**config.mk**
```make
export PLATFORM = asap7
export DESIGN_NAME = noise_source_gauss
export DESIGN_NICKNAME = d
export VERILOG_FILES = /design/src/rtl/noise_source_gauss.sv
export SDC_FILE = /design/constraint.sdc
export NUM_CORES = 1
export LEC_CHECK = 0
export ABC_AREA = 1
export BUFFER_PORTS_ARGS = -buffer_cell BUFx2_ASAP7_75t_R
export CAP_MARGIN = 40
export CELL_PAD_IN_SITES_DETAIL_PLACEMENT = 1
export CELL_PAD_IN_SITES_GLOBAL_PLACEMENT = 1
export CORE_ASPECT_RATIO = 1.1
export CORE_UTILIZATION = 45
export CORNER = WC
export DETAILED_ROUTE_END_ITERATION = 16
export PLACE_DENSITY_LB_ADDON = 0.1
export SLEW_MARGIN = 0
export SYNTH_ARGS = -nofsm -noshare
export SYNTH_HDL_FRONTEND = slang
export SYNTH_SLANG_ARGS = --single-unit
```
**constraint.sdc**
```tcl
# times in ps, capacitances in fF
create_clock -name clk_i -period 2610 [get_ports clk_i]
set_clock_uncertainty 20 [all_clocks]
set_input_delay 522 -clock clk_i [delete_from_list [all_inputs] [get_ports clk_i]]
set_output_delay 522 -clock clk_i [all_outputs]
set_load 5 [all_outputs]
```
**src/rtl/noise_source_gauss.sv**
```systemverilog
`default_nettype none
// +-----------------------------------------------------------------------------+
// | Module   : noise_source_gauss                                              |
// | Summary  : Irwin-Hall (n=4) Gaussian-like noise from four 32-bit Galois     |
// |            LFSRs, 2-stage adder pipeline, programmable decimation.          |
// | Revision : 1.0  initial release                                             |
// +-----------------------------------------------------------------------------+
module noise_source_gauss #(
  parameter logic [31:0] SEED0 = 32'h0000_0001,
  parameter logic [31:0] SEED1 = 32'h0000_2000,
  parameter logic [31:0] SEED2 = 32'hFFFF_FFFF,
  parameter logic [31:0] SEED3 = 32'h1234_5678
) (
  input  logic        clk_i,
  input  logic        rst_i,
  input  logic        en_i,
  input  logic [15:0] div_i,
  input  logic        seed_load_i,
  input  logic [1:0]  seed_sel_i,
  input  logic [31:0] seed_i,
  output logic [15:0] data_o,
  output logic        valid_o
);

  localparam logic [31:0] c_poly = 32'h8020_0003;

  logic [15:0]       r_cnt;
  logic [14:0]       r_p0;
  logic [14:0]       r_p1;
  logic              r_v1;
  logic              w_tick;
  logic [3:0][13:0]  w_u;

  // Greater-or-equal compare so lowering div_i below the count never locks up.
  assign w_tick = en_i && (r_cnt >= div_i);

  generate
    for (genvar k = 0; k < 4; k++) begin : g_lfsr
      localparam logic [31:0] c_seed = (k == 0) ? SEED0 :
                                       (k == 1) ? SEED1 :
                                       (k == 2) ? SEED2 : SEED3;
      logic [31:0] r_state;
      logic        w_load;

      assign w_load = seed_load_i && (seed_sel_i == 2'(k));
      assign w_u[k] = r_state[13:0];

      always_ff @(posedge clk_i or posedge rst_i) begin
        if (rst_i) begin
          r_state <= c_seed;
        end else if (w_load) begin
          r_state <= (seed_i == 32'd0) ? c_seed : seed_i;
        end else if (w_tick) begin
          r_state <= (r_state >> 1) ^ (r_state[0] ? c_poly : 32'd0);
        end
      end
    end
  endgenerate

  always_ff @(posedge clk_i or posedge rst_i) begin
    if (rst_i) begin
      r_cnt <= 16'd0;
    end else if (w_tick) begin
      r_cnt <= 16'd0;
    end else if (en_i) begin
      r_cnt <= r_cnt + 16'd1;
    end
  end

  // Manual sign extension keeps the adders explicitly sized.
  always_ff @(posedge clk_i or posedge rst_i) begin
    if (rst_i) begin
      r_p0    <= 15'd0;
      r_p1    <= 15'd0;
      r_v1    <= 1'b0;
      data_o  <= 16'd0;
      valid_o <= 1'b0;
    end else begin
      r_v1 <= w_tick;
      if (w_tick) begin
        r_p0 <= {w_u[0][13], w_u[0]} + {w_u[1][13], w_u[1]};
        r_p1 <= {w_u[2][13], w_u[2]} + {w_u[3][13], w_u[3]};
      end
      valid_o <= r_v1;
      if (r_v1) begin
        data_o <= {r_p0[14], r_p0} + {r_p1[14], r_p1};
      end
    end
  end

endmodule
`default_nettype wire

```
# After elaboration in Yosys (flattened, before gate mapping)
# Cells that the tools add are included.
# W data, S select, Z words.
totals:
  in_bits: 54
  word_cells: 52
  reg_bits: 192
  output_inout_bits: 17
classes:
  eq_ne: 3
  addsub: 4
  bitwise_logic: 4
  order_cmp: 1
  mux: 18
  n_reduce_logical: 12
op_table:
  columns: ["operator", "n"]
  rows:
  - ["$mux W32", 16]
  - ["$xor A31 B32 Y32", 4]
  - ["$logic_not A32 Y1", 1]
  - ["$mux W16", 2]
  - ["$add A14 B14 Y15", 2]
  - ["$add A15 B15 Y16", 1]
  - ["$add A16 B1 Y16 const B", 1]
  - ["$ge A16 B16 Y1", 1]
  - ["$reduce_bool A2 Y1", 5]
  - ["$logic_and A1 B1 Y1", 5]
  - ["$eq A2 B2 Y1 const B", 2]
  - ["$eq A2 B1 Y1 const B", 1]
  - ["$logic_not A2 Y1", 1]

# Longest topological paths before layout
# Gate-level depths: netlist (run 1).
logic_depth:
  word_depth: 4
  mapped_depth: 13

# Worst setup path after synthesis (run 1)
# OpenSTA, ideal clock, no wires.
synth_path:
  path_kind: "input -> register"
  from: "input port div_i[15]"
  to: "register g_lfsr[1].r_state[1]"
  path_slack_ps: 1671.7
  t_arrival_ps: 882.8
  setup_time_ps: 35.5
  t_required_ps: 2554.5
  stages: 12
  path_cell_list: "XOR2x2 > NAND2x2 > NOR2x1 > NAND2x1 > NOR2x1 > INVx1 > OAI21x1 > BUFx6f > AOI21x1 > BUFx6f > NAND2x1 > NAND2x2"
synth_via:
  elab_chain_len: 3
synth_rtl:
  columns: ["element", "line_no", "text"]
  rows:
  - ["start: declaration", "17", "input logic [15:0] div_i,"]
  - ["$ge A16 B16 Y1", "35", "assign w_tick = en_i && (r_cnt >= div_i);"]
  - ["$logic_and A1 B1 Y1", "35", null]
  - ["$reduce_bool A2 Y1 (no line)", null, null]
  - ["end signal: assignment", "50", "r_state <= c_seed;"]
  - ["end signal: assignment", "52", "r_state <= (seed_i == 32'd0) ? c_seed : seed_i;"]
  - ["end signal: assignment", "54", "r_state <= (r_state >> 1) ^ (r_state[0] ? c_poly : 32'd0);"]
  - ["end: declaration", "42", "logic [31:0] r_state;"]
# Every way passes these cells.
# A chain may end at the register's enable or synchronous reset.

# Worst setup path in the final report (run 1)
layout_path:
  from: "input port div_i[15]"
  to: "register r_p0[5]"
layout_via:
  elab_chain_len: 2
layout_rtl:
  columns: ["element", "line_no", "text"]
  rows:
  - ["$ge A16 B16 Y1", "35", null]
  - ["$logic_and A1 B1 Y1", "35", null]
  - ["end signal: assignment", "81", "r_p0 <= {w_u[0][13], w_u[0]} + {w_u[1][13], w_u[1]};"]
  - ["end: declaration", "28", "logic [14:0] r_p0;"]
# Every way passes these cells.

==> flow_summary.ini, run 1 <==
[clock_tree]
cts_setup_buffers = 0
cts_sinks = 192
clock_tree.htree_level_count = 4
clock_tree.buffer_depth = 2
clk_pin_slew_ps = 20
number_of_gates_resized_after_cts = 0
cts_buffers = 17
cts_tree = done
cell_at_the_root_of_the_clock_tree = BUFx8_ASAP7_75t_R
postCtsHoldBufs = 0
insertion_delay_ps = 117

[finish]
highest_count_cells_in_the_layout_ignoring_fill_and_taps = NAND2x1_ASAP7_75t_R (311), INVx1_ASAP7_75t_R (202), NOR2x1_ASAP7_75t_R (193)
antenna_cells = 0
fillerInstances = 3161
drive_above_1_share = 0.208
final_common_cell = NAND2x1_ASAP7_75t_R
instances_no_fill = 2003
area_delta_synth_final_pct = 10.3
final_net_count = 1886
final_core_utilization = 0.504

[route]
detailedRoute.firstIterationViolations = 285
vias_per_cell = 6.69
drt_pass1_iterations = 3
wirelength_um = 4280
route.detailed.wl_per_inst_um = 2.13
dr_total_vias = 13400
detail_route.drc_violations = 0
ant_nets = 0

[timing]
drv_slew = 0
timing.setup.tns_ps = 0
hold_violations = 0
fmaxAchievable_mhz = 881
worst_slew_pin_slew_ps = 282
setup_violations = 0
timing.slew.headroom = 0.120
fin_crit_sh = 0.435
minimum_clock_period_ps = 1135
grt_setup_unrepaired = false

[yosys]
netlist_instances = 1602
count_of_state_elements_after_synthesis = 192
synth_area_um2 = 206
async_flop_share = 1.00
synthesized_area_divided_by_synthesized_cell_count_um2 = 0.128
yosys_most_used_dff = DFFASRHQNx1_ASAP7_75t_R
yosysUniqueCellTypes = 27
synth-warning-count = 1
synth.yosys.seq_area_share = 0.354

[floorplanning]
die_outline_height_um = 24.4
design.die.area_um2 = 547
core_um2 = 451
chip_width_um = 22.4
boundaryPins = 71
placement_rows = 82
floorplan.initialDensity = 0.457

[grt]
first_global_vias = 13200
all_layer_gr_usage = 0.0986
grt_first_pass_wirelength_um = 6890
globalRouteOverflowTotal = 0
grt_max_degree = 68

[setup_path]
critical_path.startpoint_type = primary input
critical_path_required_ps = 2653
worstSetupEndpointType = register
critical_path.most_common_cell = NAND2x1_ASAP7_75t_R
worstPathArrival_ps = 1178
path_buf_inv = 4
setup.worst_path.class = primary input to register
top_fanout_value_on_the_critical_path = 62
worst_path_dominant_cell_family = simple AND/OR/NAND/NOR gates
timing.critical_path.slowest_stage_cell = BUFx5_ASAP7_75t_R
worstPathCellList = BUFx2 > XOR2x2 > NAND2x2 > NOR2x1 > NAND2x1 > NOR2x1 > INVx1 > OAI21x1 > BUFx2 > NAND2x1 > BUFx5 > NAND2x1 > OAI21x1
crit_path_max_incr_delay_ps = 136

[place]
detailedPlacementHpwl_um = 3130
gp_congestion = 0.556
dp.cells = 1971
port_buffers = 70

[run]
max-cap-violations = 0

[power]
p_clk_frac = 0.162
net-switching-power_uw = 176
pwr-share-seq = 0.313
power_switching_share = 0.413
total_power_uw = 427
worst_ir_drop_vdd_mv = 0.687
cell_pwr_density_nw_per_um2 = 1880
combinationalPowerShare = 0.525
cellLeakagePower_uw = 2.12
p_int_uw = 249

[min_path]
min-delay-path-class = register to register

[run_status]
outcome = completed
## logic make-up (layout without fill, tap and decap cells)
family	count (synthesis)	count (layout)	share of synthesized area
buf+inv	283	329	0.0749
xor+xnor	88	88	0.0686
flops	192	192	0.354
compound gates	322	322	0.181
simple gates	686	686	0.301
fa+ha+maj	30	30	0.0212
other cells	1	192	0.000212
## metal layers
layer	track usage	vias to the layer above	part of all wire	wire, um
M1	-	5204	-	-
M2	0.217	7774	0.39	1680
M3	0.225	372	0.56	2380
M4	0.0137	53	0.036	152
M5	0.0192	0	0.016	70
M6	0	0	0	0
M7	0	-	0	0
## final timing paths
kind,start,end,slack (ps),cells after the start
hold / removal,r_p0[14],r_p0[14],75,1
max in group asynchronous,rst_i,g_lfsr[0].r_state[0],1763,4
hold reg to reg,r_p0[14],r_p0[14],75,1
min in group asynchronous,rst_i,r_p0[3],416,2
setup / recovery,div_i[15],r_p0[5],1475,13
setup reg to reg,r_cnt[14],r_p0[5],1780,12
## flip-flops by register name, summed over array words and instances, names as in the netlist
name,count
g_lfsr.r_state,128
r_p0,15
r_p1,15
valid_o,1
r_v1,1
r_cnt,16
data_o,16
## cell usage after synthesis, types with 24 or more instances
library cell	instances	share of area
AND2x2_ASAP7_75t_R	101	0.043
AO21x1_ASAP7_75t_R	36	0.015
MAJx2_ASAP7_75t_R	24	0.015
OAI21x1_ASAP7_75t_R	103	0.058
BUFx2_ASAP7_75t_R	65	0.023
XNOR2x2_ASAP7_75t_R	43	0.034
XOR2x2_ASAP7_75t_R	45	0.035
AOI21x1_ASAP7_75t_R	154	0.087
DFFASRHQNx1_ASAP7_75t_R	192	0.35
NOR2x1_ASAP7_75t_R	193	0.082
AND3x1_ASAP7_75t_R	24	0.010
INVx1_ASAP7_75t_R	204	0.043
NAND2x1_ASAP7_75t_R	311	0.13
## final cells by class
cell class / count / area (um^2) / area share
well taps: 164 / 4.78 / 0.0211
tie cells: 192 / 8.40 / 0.0370
clock inverters: 8 / 0.627 / 0.00276
inverters: 204 / 9.00 / 0.0396
flip-flops and latches: 192 / 72.8 / 0.321
multi-input cells: 1126 / 118 / 0.518
clock buffers: 24 / 6.36 / 0.0280
repair buffers: 93 / 7.48 / 0.0329
## power by group through the flow
| stage | logic [uW] | registers [uW] | clock network, uW |
|---|---|---|---|
| 5_1_grt | 237 | 136 | 72.3 |
| 6_report | 224 | 134 | 69.3 |
| 2_1_floorplan | 205 | 129 | 0 |
| 3_3_place_gp | 223 | 135 | 0 |
| 4_1_cts | 226 | 134 | 70.1 |
| 3_5_place_dp | 225 | 135 | 0 |
## worst reg2reg max path, delay by kind of cell, from the launching register on
| kind | cells | stage delay [ps] |
|---|---|---|
| flops | 1 | 120 |
| simple gates | 6 | 329 |
| buf+inv | 3 | 218 |
| compound gates | 2 | 35 |
| xor+xnor | 1 | 64 |
## stage by stage
stage | setup WS, ps | instance area (um^2) | hold WS [ps]
6_report | 1475 | 227 | 75.3
5_1_grt | 1453 | 227 | 81.9
4_1_cts | 1492 | 227 | 76.5
3_5_place_dp | 1377 | 220 | 76.6
3_3_place_gp | 1389 | 220 | 74.5
2_1_floorplan | 776 | 214 | 71.6
(Power assumes the default switching activity.)
==> run 2: changes to the inputs <==
--- a/config.mk
+++ b/config.mk
@@ -5,7 +5,7 @@
 export SDC_FILE = /design/constraint.sdc
 export NUM_CORES = 1
 export LEC_CHECK = 0
-export ABC_AREA = 1
+export ABC_AREA = 0
 export BUFFER_PORTS_ARGS = -buffer_cell BUFx2_ASAP7_75t_R
 export CAP_MARGIN = 40
 export CELL_PAD_IN_SITES_DETAIL_PLACEMENT = 1
==> constraint.sdc (replaced) <==
# times in ps, capacitances in fF
create_clock -name clk_i -period 1055 [get_ports clk_i]
set_clock_uncertainty 20 [all_clocks]
set_input_delay 211 -clock clk_i [delete_from_list [all_inputs] [get_ports clk_i]]
set_output_delay 211 -clock clk_i [all_outputs]
set_load 5 [all_outputs]
==> flow_summary.ini, run 2 <==
[finish]
top_regs = g_lfsr.r_state (128), data_o (16), r_cnt (16)
instances_no_fill = 1586
final_net_count = 1479
max_flop_register = g_lfsr.r_state
postLayoutCellArea_um2 = 198
area_delta_synth_final_pct = 9.64
antenna_cells = 0
highest_count_cells_in_the_layout_ignoring_fill_and_taps = DFFASRHQNx1_ASAP7_75t_R (192), TIEHIx1_ASAP7_75t_R (192), OA21x2_ASAP7_75t_R (155)
final_core_utilization = 0.501
drive_above_1_share = 0.364
flip_flop_count_of_the_largest_register_after_layout = 128

[timing]
drv_slew = 0
grt_setup_unrepaired = false
fmaxAchievable_mhz = 1350
fin_crit_sh = 0.701
timing.slew.headroom = 0.256
setup_violations = 0
postLayoutSetupSlackWorst_ps = 315
hold_violations = 0
worst_slew_pin_slew_ps = 238
minimum_clock_period_ps = 740
timing.setup.tns_ps = 0

[power]
cell_pwr_density_nw_per_um2 = 5570
worst_ir_drop_vdd_mv = 1.83
cellLeakagePower_uw = 1.88

[route]
dr_total_vias = 12400
wirelength_um = 4020
m4_wirelength_um = 187
wl_m3_um = 2200
detailedRoute.firstIterationViolations = 316
vias_per_cell = 7.80
detail_route.drc_violations = 0
route.layer.m2.wl_um = 1570
drt_pass1_iterations = 3
route.detailed.wl_per_inst_um = 2.53
ant_nets = 0

[clock_tree]
cts_setup_buffers = 0
cts_buffers = 17
postCtsHoldBufs = 0
number_of_gates_resized_after_cts = 0
cts_tree = done
cell_at_the_root_of_the_clock_tree = BUFx4_ASAP7_75t_R
clock_tree.htree_level_count = 4
clk_pin_slew_ps = 28
clock_tree.buffer_depth = 2
insertion_delay_ps = 130
cts_sinks = 192

[setup_path]
rrSetupSlack_ps = 315
critical_path.startpoint_type = register
worstPathArrival_ps = 836
top_fanout_value_on_the_critical_path = 33
worstSetupEndpointType = register
reg2regPathDepth = 9
setup.worst_path.class = register to register
critical_path_required_ps = 1152

[yosys]
yosysUniqueCellTypes = 43
synth_top_area_frac = 0.402
synth_area_leaders = DFFASRHQNx1_ASAP7_75t_R (40%), OA21x2_ASAP7_75t_R (8.7%), AO21x1_ASAP7_75t_R (6.0%)
yosysMostFrequentCell = DFFASRHQNx1_ASAP7_75t_R
synth.yosys.seq_area_share = 0.402
synth-warning-count = 1
yosys.area.top_type = DFFASRHQNx1_ASAP7_75t_R
synth_area_um2 = 181
netlist_instances = 1220
count_of_state_elements_after_synthesis = 192
synthesized_area_divided_by_synthesized_cell_count_um2 = 0.148
yosys_most_used_dff = DFFASRHQNx1_ASAP7_75t_R
async_flop_share = 1.00
commonest_cells_post_synth = DFFASRHQNx1_ASAP7_75t_R (192), OA21x2_ASAP7_75t_R (155), AO21x1_ASAP7_75t_R (125)

[place]
dp.cells = 1554
gp_congestion = 0.549
placement.setup.worst_slack_ps = 220
detailedPlacementHpwl_um = 2780
port_buffers = 70
place_area_um2 = 193

[grt]
globalRouteOverflowTotal = 0
grt_max_degree = 72
grt_first_pass_wirelength_um = 6330
all_layer_gr_usage = 0.101
first_global_vias = 11700

[floorplanning]
placement_rows = 77
floorplan.initialDensity = 0.457
die_outline_height_um = 23.0
boundaryPins = 71
design.die.area_um2 = 486
core_um2 = 396
chip_width_um = 21.1

[min_path]
min_delay_path_depth = 1
min-delay-path-class = register to register

[run_status]
outcome = completed

[run]
max-cap-violations = 0
-- run 2: cell count changes after synthesis, moves of 57 or more --
cell and change:
AND2x2_ASAP7_75t_R -69, AO21x1_ASAP7_75t_R +89, AOI211x1_ASAP7_75t_R +57, AOI21x1_ASAP7_75t_R -115, INVx1_ASAP7_75t_R -144, NAND2x1_ASAP7_75t_R -266
NOR2x1_ASAP7_75t_R -159, OA21x2_ASAP7_75t_R +151, OAI21x1_ASAP7_75t_R -91, OR3x1_ASAP7_75t_R +72
-- run 2: path summary, 6_finish.rpt --
kind	start	endpoint
setup / recovery	r_cnt[10]	r_p0[11]
hold / removal	g_lfsr[2].r_state[24]	g_lfsr[2].r_state[24]
setup reg to reg	r_cnt[10]	r_p0[11]
hold reg to reg	g_lfsr[2].r_state[24]	g_lfsr[2].r_state[24]
max in group asynchronous	rst_i	g_lfsr[2].r_state[14]
min in group asynchronous	rst_i	g_lfsr[0].r_state[4]
-- run 2: critical path, cell delays in order, from the launching register on --
cell	delay [ps]
DFFASRHQNx1_ASAP7_75t_R	133
XOR2x2_ASAP7_75t_R	66
OA21x2_ASAP7_75t_R	31
AND4x1_ASAP7_75t_R	48
AO32x2_ASAP7_75t_R	76
NOR2x2_ASAP7_75t_R	64
INVx2_ASAP7_75t_R	115
BUFx2_ASAP7_75t_R	90
NOR2x1_ASAP7_75t_R	25
AO21x1_ASAP7_75t_R	38
-- run 2: per-stage QoR --
step / hold slack [ps] / power, uW
2_1_floorplan: 58.9 / 914
3_3_place_gp: 61.7 / 971
3_5_place_dp: 61.6 / 977
4_1_cts: 61.4 / 1110
5_1_grt: 64.2 / 1150
6_report: 61.8 / 1110
-- run 2: final cells by class --
cell class / count / area (um^2)
repair buffers: 89 / 6.82
clock buffers: 22 / 4.33
multi-input cells: 866 / 98.0
well taps: 154 / 4.49
tie cells: 192 / 8.40
fillers: 2570 / 198
flip-flops and latches: 192 / 72.8
inverters: 61 / 2.76
clock inverters: 10 / 0.889
-- run 2: logic make-up (layout without fill, tap and decap cells) --
| logic type | count (synthesis) | count (layout) | synth area share |
|---|---|---|---|
| adders and majority gates | 41 | 41 | 0.0321 |
| buffers and inverters | 161 | 182 | 0.0563 |
| other | 1 | 192 | 0.000242 |
| AOI/OAI and AO/OA | 475 | 475 | 0.302 |
| xor gates and xnor gates | 85 | 85 | 0.0753 |
| and+or+nand+nor | 265 | 265 | 0.132 |
| DFF | 192 | 192 | 0.402 |
-- run 2: where the power goes --
part / leakage [uW] / total, uW / switching (uW) / internal, uW
logic: 1.31 / 575 / 227 / 347
clock network: 0.103 / 135 / 64.1 / 70.5
registers: 0.467 / 396 / 105 / 290
-- run 2: layer usage --
layer / vias up / GRT usage / share of wire
M7: - / 0 / 0
M6: 0 / 0 / 0
M3: 452 / 0.226 / 0.55
M2: 7338 / 0.224 / 0.39
M5: 0 / 0.0199 / 0.016
M1: 4526 / - / -
M4: 48 / 0.0178 / 0.047
==> run 3: changes to the inputs <==
==> constraint.sdc (replaced) <==
# times in ps, capacitances in fF
create_clock -name clk_i -period 610 [get_ports clk_i]
set_clock_uncertainty 20 [all_clocks]
set_input_delay 122 -clock clk_i [delete_from_list [all_inputs] [get_ports clk_i]]
set_output_delay 122 -clock clk_i [all_outputs]
set_load 5 [all_outputs]
==> flow_summary.ini, run 3 (synthesis results as in run 2) <==
[place]
dp.cells = 1684
gp_congestion = 0.562
place_area_um2 = 204
detailedPlacementHpwl_um = 3070
port_buffers = 70

[setup_path]
critical_path_required_ps = 690
reg2regPathDepth = 13
worstPathArrival_ps = 724
critical_path.startpoint_type = register
setup.worst_path.class = register to register
top_fanout_value_on_the_critical_path = 2
worstSetupEndpointType = register

[route]
detail_route.drc_violations = 0
drt_pass1_iterations = 3
detailedRoute.firstIterationViolations = 259
vias_per_cell = 7.50
wl_m3_um = 2310
route.detailed.wl_per_inst_um = 2.43
ant_nets = 0
wirelength_um = 4210
route.layer.m2.wl_um = 1610
dr_total_vias = 13000
m4_wirelength_um = 234

[timing]
grt_setup_unrepaired = true
minimum_clock_period_ps = 645
fmaxAchievable_mhz = 1550
timing.setup.tns_ps = -34.8
worst_slew_pin_slew_ps = 262
hold_violations = 0
setup_violations = 1
drv_slew = 0
fin_crit_sh = 1.06
timing.slew.headroom = 0.180
postLayoutSetupSlackWorst_ps = -34.8

[clock_tree]
clock_tree.buffer_depth = 2
cts_tree = done
clk_pin_slew_ps = 27
insertion_delay_ps = 132
clock_tree.htree_level_count = 4
cell_at_the_root_of_the_clock_tree = BUFx4_ASAP7_75t_R
cts_sinks = 192
cts_buffers = 17

[finish]
top_regs = g_lfsr.r_state (128), data_o (16), r_cnt (16)
fillerInstances = 2737
final_net_count = 1624
drive_above_1_share = 0.423
max_flop_register = g_lfsr.r_state
antenna_cells = 0
postLayoutCellArea_um2 = 211
instances_no_fill = 1731
flip_flop_count_of_the_largest_register_after_layout = 128
highest_count_cells_in_the_layout_ignoring_fill_and_taps = BUFx2_ASAP7_75t_R (192), DFFASRHQNx1_ASAP7_75t_R (192), TIEHIx1_ASAP7_75t_R (192)
area_delta_synth_final_pct = 16.4

[floorplanning]
die_outline_height_um = 23.0
boundaryPins = 71
placement_rows = 77
core_um2 = 396
chip_width_um = 21.1
floorplan.initialDensity = 0.457
design.die.area_um2 = 486

[run_status]
violations = setup timing
outcome = finished, violations left

[power]
cellLeakagePower_uw = 2.14
cell_pwr_density_nw_per_um2 = 9460
worst_ir_drop_vdd_mv = 3.00
total_power_uw = 1990

[min_path]
min-delay-path-class = primary input to register
min_delay_path_depth = 2

[grt]
grt_first_pass_wirelength_um = 6580
globalRouteOverflowTotal = 0
all_layer_gr_usage = 0.105
grt_max_degree = 69
first_global_vias = 12000

[run]
max-cap-violations = 0
## run 3: final timing paths
check	from	endpoint	slack [ps]
min in group asynchronous	rst_i	g_lfsr[1].r_state[2]	24
worst min-delay path	seed_i[10]	g_lfsr[0].r_state[10]	13
max in group asynchronous	rst_i	g_lfsr[2].r_state[13]	343
worst max-delay path	r_p1[0]	data_o[14]	-35
worst max register to register	r_p1[0]	data_o[14]	-35
worst min register to register	g_lfsr[2].r_state[23]	g_lfsr[2].r_state[23]	63
## run 3: layout make-up
cell class	instances	area (um^2)	area share
multi-input cells	866	98.0	0.465
tie cells	192	8.40	0.0399
well taps	154	4.49	0.0213
inverters	61	2.81	0.0134
clock inverters	8	0.642	0.00304
clock buffers	24	4.39	0.0208
flip-flops and latches	192	72.8	0.345
repair buffers	234	19.2	0.0913
## run 3: where the power goes
| part | leakage [uW] | internal [uW] | switching (uW) |
|---|---|---|---|
| combinational | 1.57 | 663 | 471 |
| clock | 0.0978 | 119 | 107 |
| sequential | 0.467 | 502 | 129 |
## run 3: stage by stage
step / hold WS [ps] / utilization / worst slack, ps
floorplan: 58.9 / - / -61.2
global placement: 62.2 / 0.516 / -46.3
detailed placement: 62.3 / 0.516 / -51.3
CTS: 1.32 / 0.529 / -50.3
global route: 0.823 / 0.532 / -67.1
finish: 13.0 / 0.532 / -34.8
## run 3: metal layers
metal / up-vias / track usage / share of wire
M1: 4816 / - / -
M2: 7647 / 0.235 / 0.38
M3: 477 / 0.236 / 0.55
M4: 44 / 0.0180 / 0.056
M5: 0 / 0.0198 / 0.013
M6: 0 / 0 / 0
M7: - / 0 / 0
## run 3: what timing repair did
action | 4_1_cts | 5_1_grt
gates cloned | 0 | 1
hold buffers | 1 | 2
setup buffers | 1 | 10
resized for setup | 1 | 9
pin swaps | 6 | 12
endpoints found under the setup margin | 1 | 12
endpoints found under the hold margin | 1 | 4
## run 3: worst max-delay path, cell delays in order, from the launching register on
cell and delay [ps]:
DFFASRHQNx1_ASAP7_75t_R 93, OR2x2_ASAP7_75t_R 45, INVx2_ASAP7_75t_R 14, FAx1_ASAP7_75t_R 28, MAJx2_ASAP7_75t_R 49, OAI21x1_ASAP7_75t_R 22
AO221x1_ASAP7_75t_R 49, AOI211x1_ASAP7_75t_R 22, OR4x1_ASAP7_75t_R 64, MAJx2_ASAP7_75t_R 47, AOI21x1_ASAP7_75t_R 23, FAx1_ASAP7_75t_R 73
NAND2x1_ASAP7_75t_R 25, OA21x2_ASAP7_75t_R 38
